<file path="src/rtl/decoder_if.sv">
// decoder_if -- select/enable bundle for the registered 2-to-4 decoder.
//
// Signals:
//   en     sample enable, driven by the producer of the select
//   w, z   2-bit select (w = MSB, z = LSB)
//   p..s   registered one-hot enables (p={w,z}=00 ... s={w,z}=11)
//   valid  set once an enabled sample has been captured since reset
//
// Modports:
//   master  drives en/w/z and observes the decoded outputs
//   slave   the decoder itself
interface decoder_if;
  logic en;
  logic w;
  logic z;
  logic p;
  logic q;
  logic r;
  logic s;
  logic valid;

  modport master (
    output en, w, z,
    input  p, q, r, s, valid
  );

  modport slave (
    input  en, w, z,
    output p, q, r, s, valid
  );
endinterface

</file>
<file path="src/rtl/decoder.sv">
// decoder -- registered 2-to-4 one-hot decoder.
//
// Samples the select {w,z} on a rising clk edge when en=1 and drives
// exactly one of p/q/r/s from flops, so downstream logic sees
// glitch-free, clock-aligned enables. valid rises with the first
// enabled sample and stays high until reset; p..s are all 0 before that.
//
// Ports:
//   clk    rising-edge clock
//   rst_n  asynchronous active-low reset (clears p..s and valid)
//   bus    decoder_if.slave: en/w/z in, p/q/r/s/valid out
module decoder (
  input  logic       clk,
  input  logic       rst_n,
  decoder_if.slave   bus
);

  // onehot bit index equals the binary select value: 0=p, 1=q, 2=r, 3=s
  logic [3:0] decode;
  logic [3:0] onehot_d;
  logic [3:0] onehot_q;
  logic       valid_d;
  logic       valid_q;

  // Each bit is an AND of literal-matched select bits. Plain boolean
  // terms (rather than a case with a default) let an X on w/z reach the
  // flops in simulation instead of being silently decoded to something.
  for (genvar gi = 0; gi < 4; gi++) begin : g_decode
    localparam logic [1:0] CODE = 2'(gi);
    assign decode[gi] = (bus.w ~^ CODE[1]) & (bus.z ~^ CODE[0]);
  end

  always_comb begin
    onehot_d = onehot_q;
    valid_d  = valid_q;
    if (bus.en) begin
      onehot_d = decode;
      valid_d  = 1'b1;
    end
  end

  always_ff @(posedge clk or negedge rst_n) begin
    if (!rst_n) begin
      onehot_q <= 4'b0000;
      valid_q  <= 1'b0;
    end else begin
      onehot_q <= onehot_d;
      valid_q  <= valid_d;
    end
  end

  assign bus.p     = onehot_q[0];
  assign bus.q     = onehot_q[1];
  assign bus.r     = onehot_q[2];
  assign bus.s     = onehot_q[3];
  assign bus.valid = valid_q;

endmodule

</file>
<file path="src/flat_wrapper.sv">
// flat-port wrapper written by rule: the top's interface ports become plain ports
module decoder_flat 
  (clk, rst_n, bus_en, bus_w, bus_z, bus_p, bus_q, bus_r, bus_s, bus_valid);
  decoder_if bus_i ();
  input  logic clk;
  input  logic rst_n;
  input wire logic [$bits(bus_i.en)-1:0] bus_en;
  input wire logic [$bits(bus_i.w)-1:0] bus_w;
  input wire logic [$bits(bus_i.z)-1:0] bus_z;
  output wire logic [$bits(bus_i.p)-1:0] bus_p;
  output wire logic [$bits(bus_i.q)-1:0] bus_q;
  output wire logic [$bits(bus_i.r)-1:0] bus_r;
  output wire logic [$bits(bus_i.s)-1:0] bus_s;
  output wire logic [$bits(bus_i.valid)-1:0] bus_valid;
  assign bus_i.en = bus_en;
  assign bus_i.w = bus_w;
  assign bus_i.z = bus_z;
  assign bus_p = bus_i.p;
  assign bus_q = bus_i.q;
  assign bus_r = bus_i.r;
  assign bus_s = bus_i.s;
  assign bus_valid = bus_i.valid;
  decoder u_core (.clk(clk), .rst_n(rst_n), .bus(bus_i));
endmodule
</file>
<file path="config.mk">
export PLATFORM = asap7
export DESIGN_NAME = decoder_flat
export DESIGN_NICKNAME = d
export VERILOG_FILES = /design/src/rtl/decoder_if.sv /design/src/rtl/decoder.sv /design/src/flat_wrapper.sv
export SDC_FILE = /design/constraint.sdc
export NUM_CORES = 1
export LEC_CHECK = 0
export BUFFER_PORTS_ARGS = -buffer_cell BUFx2_ASAP7_75t_R
export CORE_AREA = 0.5 0.5 4.6 4.8
export CORNER = TC
export DETAILED_ROUTE_END_ITERATION = 8
export DIE_AREA = 0 0 5.1 5.3
export GPL_TIMING_DRIVEN = 0
export PLACE_DENSITY_LB_ADDON = 0.3
export SYNTH_ARGS = -nofsm -noshare
export SYNTH_HDL_FRONTEND = slang
export SYNTH_SLANG_ARGS = --single-unit
</file>
<file path="constraint.sdc">
# times in ps, capacitances in fF
create_clock -name clk -period 140 [get_ports clk]
set_input_delay 7 -clock clk [delete_from_list [all_inputs] [get_ports clk]]
set_output_delay 7 -clock clk [all_outputs]
set_load 3 [all_outputs]
</file>
==> out/metrics.cfg, run 1 <==
[outcome]
status=complete, no violations

[floorplan]
die_area_sq_um=27.0
pin_count=10
start_util=0.218
die_y_microns=5.30
die_w_microns=5.10
num_rows=15
core_sq_um=16.4

[sta]
slew_headroom=0.911
rsz0062_at_grt=true
finalSetupViolations=0
fin_worst_skew_ps=0
finalHoldViolations=0
fin_crit_sh=0.995
setup_ws_ps=0.756
timing.hold.ws_ps=8.95
fin_crit_ps=139
tightest_slew_ps=28.5
slew_violations=0
fmax_mhz=7180

[clock_tree]
cts-root-buf=BUFx2
clk_path_buf_depth=2
cts_buffers=3
insertion_delay_ps=36
h-tree-depth=1
clk_pin_slew_worst_paths_ps=14
tritoncts=done
cts.sinks=5

[power]
seq_power_share=0.273
p_sw_frac=0.244
comb_power_share=0.202
power.switching_uw=32.5
powerDensity_mw_per_mm2=20500
p_leak_uw=0.00458
p_clk_frac=0.526
ir_drop_v=0.00596
p_int_uw=101

[placement]
gp_congestion=0.472
hpwl_microns=45.6
portBuffers=8
post_dp_cell_area_sq_um=5.21
post-place-ws_ps=19.3

[synthesis]
syn_avg_cell_area_sq_um=0.149
async_flop_share=1.00
ys_ff_latch=5
synth_top_flop_cell=DFFASRHQNx1
yosys-top-cells-area=DFFASRHQNx1 53%, AO31x2 13%, INVx1 9.8%
synth_top_cells_by_count=8 x INVx1, 5 x DFFASRHQNx1, 2 x AO31x2, 2 x NOR2x1
yosysTopAreaCell=DFFASRHQNx1
syn_inst=24
ys_types=11
synth_area_sq_um=3.57
yosysSeqAreaShare=0.531
yosysMostFrequentCell=INVx1
ys_warn_count=1
synth_top_area_frac=0.531

[routing]
routed_via_density=3.51
dr.pass1.iters=1
drt_iter0_markers=0
num_vias=281
wl_per_cell_microns=0.688
antenna_left=0
wirelength_microns=55
drc=0

[critical_path]
required_ps=133
rr_endpoint=u_core.onehot_q[2]
critical_path_depth=2
max_stage_delay_ps=62
r2r_start=u_core.onehot_q[2]
rrSetupSlack_ps=2
crit_chain=INVx1 -> BUFx3
crit_slowest_cell=DFFASRHQNx1
endpoint_kind=output port
crit_path_start_kind=flop
cp_max_fo=2
worst-setup-path-type=flop to output port
crit_family=flip-flops
cp_num_buf_inv=2
arrival_ps=132
r2r_cells=3

[layout]
area.growth.synth_to_final_pct=81.6
seq_area_sq_um=1.90
stdcell_area_sq_um=6.49
antenna_cells=0
nFillCells=91
fin_util=0.396
fin_nets=56
drive_above_1_share=0.540
multi_input_area_sq_um=1.14

[min_path]
holdCritPathClass=primary input to async pin

[global_routing]
grt_pass1_wl_microns=91
grt_max_degree=9
grt_pass1_vias=286
grt_use_total=0.0300
grt-ovfl-total=0

[flow_run]
drv_cap=0

[worst max-delay path by stage]
stage                             startpoint  slack, ps                 end
after floorplan           u_core.onehot_q[0]         20  u_core.onehot_q[0]
after global routing      u_core.onehot_q[2]         -5               bus_r
after CTS                 u_core.onehot_q[3]        0.5               bus_s
after global placement    u_core.onehot_q[2]         20  u_core.onehot_q[2]
after detailed placement  u_core.onehot_q[1]         19  u_core.onehot_q[1]
final                     u_core.onehot_q[2]        0.8               bus_r
[area by class of cell]
cell class,count,area share
Clock buffer,4,0.0652
Buffer,1,0.0225
Tie cell,5,0.0337
Multi-Input combinational cell,9,0.175
Sequential cell,5,0.292
Inverter,8,0.0539
Tap cell,30,0.135
Timing Repair Buffer,18,0.222
[what timing repair did]
item                                   in CTS  in global routing
setup buffers                               3                  1
hold buffers                                6                  0
setup endpoints to repair                   3                  7
resized for setup                           2                  3
pin swaps                                   0                  0
endpoints found under the hold margin       9                  0
[cells in the final DEF (no fill, tap or decap), drive strengths merged]
| cell | Yosys | layout |
|---|---|---|
| BUF | 1 | 23 |
| INV | 8 | 8 |
| DFFASRHQN | 5 | 5 |
| TIEHI | 1 | 5 |
| NOR2 | 2 | 2 |
| AO31 | 2 | 2 |
| OAI21 | 1 | 1 |
| OA21 | 1 | 1 |
| NAND2 | 1 | 1 |
| AND3 | 1 | 1 |
| AO21 | 1 | 1 |
[layer usage]
| layer | GRT usage | part of all wire | routed length [microns] | vias up |
|---|---|---|---|---|
| M2 | 0.0478 | 0.29 | 16 | 140 |
| M6 | 0 | 0 | 0 | 0 |
| M7 | 0 | 0 | 0 | - |
| M1 | - | - | - | 116 |
| M4 | 0.00531 | 0.036 | 2 | 12 |
| M5 | 0.0316 | 0.091 | 5 | 0 |
| M3 | 0.0612 | 0.55 | 30 | 13 |
[cell families (layout without fill, tap and decap cells)]
logic type / Yosys count / in the layout / synth area share
AOI/OAI and AO/OA: 5 / 5 / 0.220
other: 1 / 5 / 0.0122
and+or+nand+nor: 4 / 4 / 0.0980
buffers and inverters: 9 / 31 / 0.139
DFF: 5 / 5 / 0.531
[through the flow]
| stage | instances | setup TNS [ps] | total power (uW) |
|---|---|---|---|
| 2_1_floorplan | 28 | 0 | 49.9 |
| 4_1_cts | 79 | 0 | 132 |
| 5_1_grt | 80 | -16.8 | 138 |
| 6_report | 80 | 0 | 133 |
| 3_5_place_dp | 66 | 0 | 57.0 |
| 3_3_place_gp | 66 | 0 | 56.9 |
[worst min-delay path: cells and delay by family]
| family | cells | cell delay, ps |
|---|---|---|
| buffers and inverters | 4 | 67 |
[power by group through the flow]
stage,clock [uW],combinational (uW),sequential [uW]
final,70.1,26.9,36.3
after global routing,73.4,28.1,36.5
after CTS,70.5,25.2,36.3
after detailed placement,0,19.7,37.3
after global placement,0,19.6,37.3
after floorplan,0,12.9,37.0
[flip-flops by register name (all words and copies together), names as in the netlist]
register          count
u_core.onehot_q       4
u_core.bus.valid      1
Note: power is estimated with default switching activity, not from simulation.
==> run 2, diff against run 1 <==
--- a/config.mk
+++ b/config.mk
@@ -11,7 +11,7 @@
 export DETAILED_ROUTE_END_ITERATION = 8
 export DIE_AREA = 0 0 5.1 5.3
 export GPL_TIMING_DRIVEN = 0
-export PLACE_DENSITY_LB_ADDON = 0.3
+export PLACE_DENSITY = 0.52
 export SYNTH_ARGS = -nofsm -noshare
 export SYNTH_HDL_FRONTEND = slang
 export SYNTH_SLANG_ARGS = --single-unit
==> run 2 against run 1 <==
Against the previous run:
- register-to-register slack about the same
- final area down 3.4%
- critical path depth did not move
- count of clock-buffer cells in the layout unchanged
- worst setup slack gained 1.8 ps
- core utilization is 1.3 points lower
- non-clock buffer count fell by 1
==> out/metrics.cfg, run 2 (synthesis results as in run 1) <==
[outcome]
status=complete, no violations

[floorplan]
start_util=0.218  ; unchanged
core_sq_um=16.4  ; unchanged
die_area_sq_um=27.0  ; unchanged
die_y_microns=5.30  ; unchanged
die_w_microns=5.10  ; unchanged
num_rows=15  ; unchanged
pin_count=10  ; unchanged

[routing]
drt_iter0_markers=4  ; +4
routed_via_density=3.43  ; -2.3%
num_vias=271  ; -3.6%
dr.pass1.iters=2  ; +1
drc=0  ; unchanged
wl_per_cell_microns=0.684  ; -0.58%
antenna_left=0  ; unchanged
wirelength_microns=54  ; -1.8%

[placement]
gp_congestion=0.472  ; unchanged
post_dp_cell_area_sq_um=5.21  ; unchanged
hpwl_microns=44.9  ; -1.5%
portBuffers=8  ; unchanged
post-place-ws_ps=19.2  ; -0.0433 ps

[layout]
antenna_cells=0  ; unchanged
area.growth.synth_to_final_pct=75.5
regMostFlops=u_core.onehot_q
fin_util=0.382  ; -0.0133
stdcell_area_sq_um=6.27  ; -3.4%
final_cell_mix=13 x BUFx2, 8 x INVx1, 8 x BUFx3
largest_reg_flops=4  ; unchanged
layout_commonest_cell=BUFx2
nFillCells=96  ; +5.5%
fin_nets=55  ; -1.8%
drive_above_1_share=0.531  ; -0.00939

[sta]
setup_ws_ps=2.54  ; +1.78 ps
tightest_slew_ps=28.2  ; -0.267 ps
slew_headroom=0.912  ; about the same
slew_violations=0  ; unchanged
fin_worst_skew_ps=0  ; unchanged
fmax_mhz=7270  ; +1.3%
fin_crit_sh=0.982  ; -0.0127
timing.hold.ws_ps=10.2  ; +1.22 ps
finalHoldViolations=0  ; unchanged
fin_crit_ps=137  ; -1.78 ps
rsz0062_at_grt=true
finalSetupViolations=0  ; unchanged

[power]
ir_drop_v=0.00314  ; -47%
p_leak_uw=0.00421  ; -8.1%
total_power_uw=108  ; -19%
powerDensity_mw_per_mm2=17200  ; -16%

[critical_path]
cp_max_fo=2  ; unchanged
crit_path_start_kind=flop
cp_num_buf_inv=2  ; unchanged
endpoint_kind=output port
arrival_ps=130  ; -2 ps
crit_chain=INVx1 -> BUFx3
worst-setup-path-type=flop to output port
required_ps=133  ; about the same
crit_family=flip-flops
crit_slowest_cell=DFFASRHQNx1
max_stage_delay_ps=61  ; about the same

[clock_tree]
clk_pin_slew_worst_paths_ps=12  ; -2 ps
cts_buffers=3  ; unchanged
cts-root-buf=BUFx2
h-tree-depth=1  ; unchanged
clk_path_buf_depth=2  ; unchanged
cts.sinks=5  ; unchanged
tritoncts=done
insertion_delay_ps=35  ; about the same

[global_routing]
grt_use_total=0.0320  ; +0.00209
grt-ovfl-total=0  ; unchanged
grt_max_degree=9  ; unchanged
grt_pass1_vias=276  ; -3.5%
grt_pass1_wl_microns=90  ; -1.1%

[min_path]
holdCritPathClass=primary input to async pin

[flow_run]
drv_cap=0  ; unchanged

run 2: cell types whose count changed in the layout (fill, tap and decap cells not counted):
cell / before / now
BUFx10: 1 / 0
BUFx3: 9 / 8
BUFx2: 12 / 13
run 2: repair_timing:
| item | 4_1_cts | 5_1_grt |
|---|---|---|
| hold buffers | 6 | 0 |
| hold endpoints to repair | 9 | 0 |
| gates cloned | 0 | 0 |
| setup buffers | 3 | 0 |
| endpoints found under the setup margin | 3 | 7 |
| gates resized for setup | 1 | 4 |
run 2: metrics by stage:
stage                     instances  TNS, ps
after floorplan                  28        0
after global placement           66        0
after detailed placement         66        0
after CTS                        79        0
after global routing             79    -11.9
final                            79        0
run 2: final timing paths:
path	start	endpoint	slack [ps]	depth (start not counted)
max in group asynchronous	rst_n	u_core.onehot_q[1]	114	4
worst max-delay path	u_core.onehot_q[2]	bus_r	3	2
min in group clk	bus_en	u_core.bus.valid	12	4
worst min register to register	u_core.bus.valid	u_core.bus.valid	70	2
worst min-delay path	rst_n	u_core.onehot_q[3]	10	4
worst max register to register	u_core.onehot_q[2]	u_core.onehot_q[2]	3	3
run 2: layout make-up:
cell class,instances,area [sq um],share of cell area
flip-flops and latches,5,1.90,0.302
multi-input cells,9,1.14,0.181
plain buffers,1,0.146,0.0233
clock buffers,4,0.292,0.0465
tie cells,5,0.219,0.0349
repair buffers,17,1.36,0.216
well taps,30,0.875,0.140
inverters,8,0.350,0.0558
run 2: worst register-to-register path: cells and delay by family (launching register included):
family | cells | stage delay (ps)
compound gates | 1 | 24
simple gates | 1 | 11
buf+inv | 1 | 24
flops | 1 | 61
run 2: layer usage:
| layer | part of all wire | GRT usage | wire length, microns |
|---|---|---|---|
| M2 | 0.30 | 0.0512 | 16 |
| M3 | 0.50 | 0.0539 | 27 |
| M4 | 0.056 | 0.00531 | 3 |
| M5 | 0.13 | 0.0499 | 7 |
| M6 | 0 | 0 | 0 |
| M7 | 0 | 0 | 0 |
run 2: where the power goes:
| part | internal, uW | total, uW | switching (uW) |
|---|---|---|---|
| Sequential | 35.2 | 36.4 | 1.26 |
| Clock | 28.5 | 45.5 | 17.0 |
| Combinational | 13.4 | 25.7 | 12.3 |
| Total | 77.1 | 108 | 30.5 |
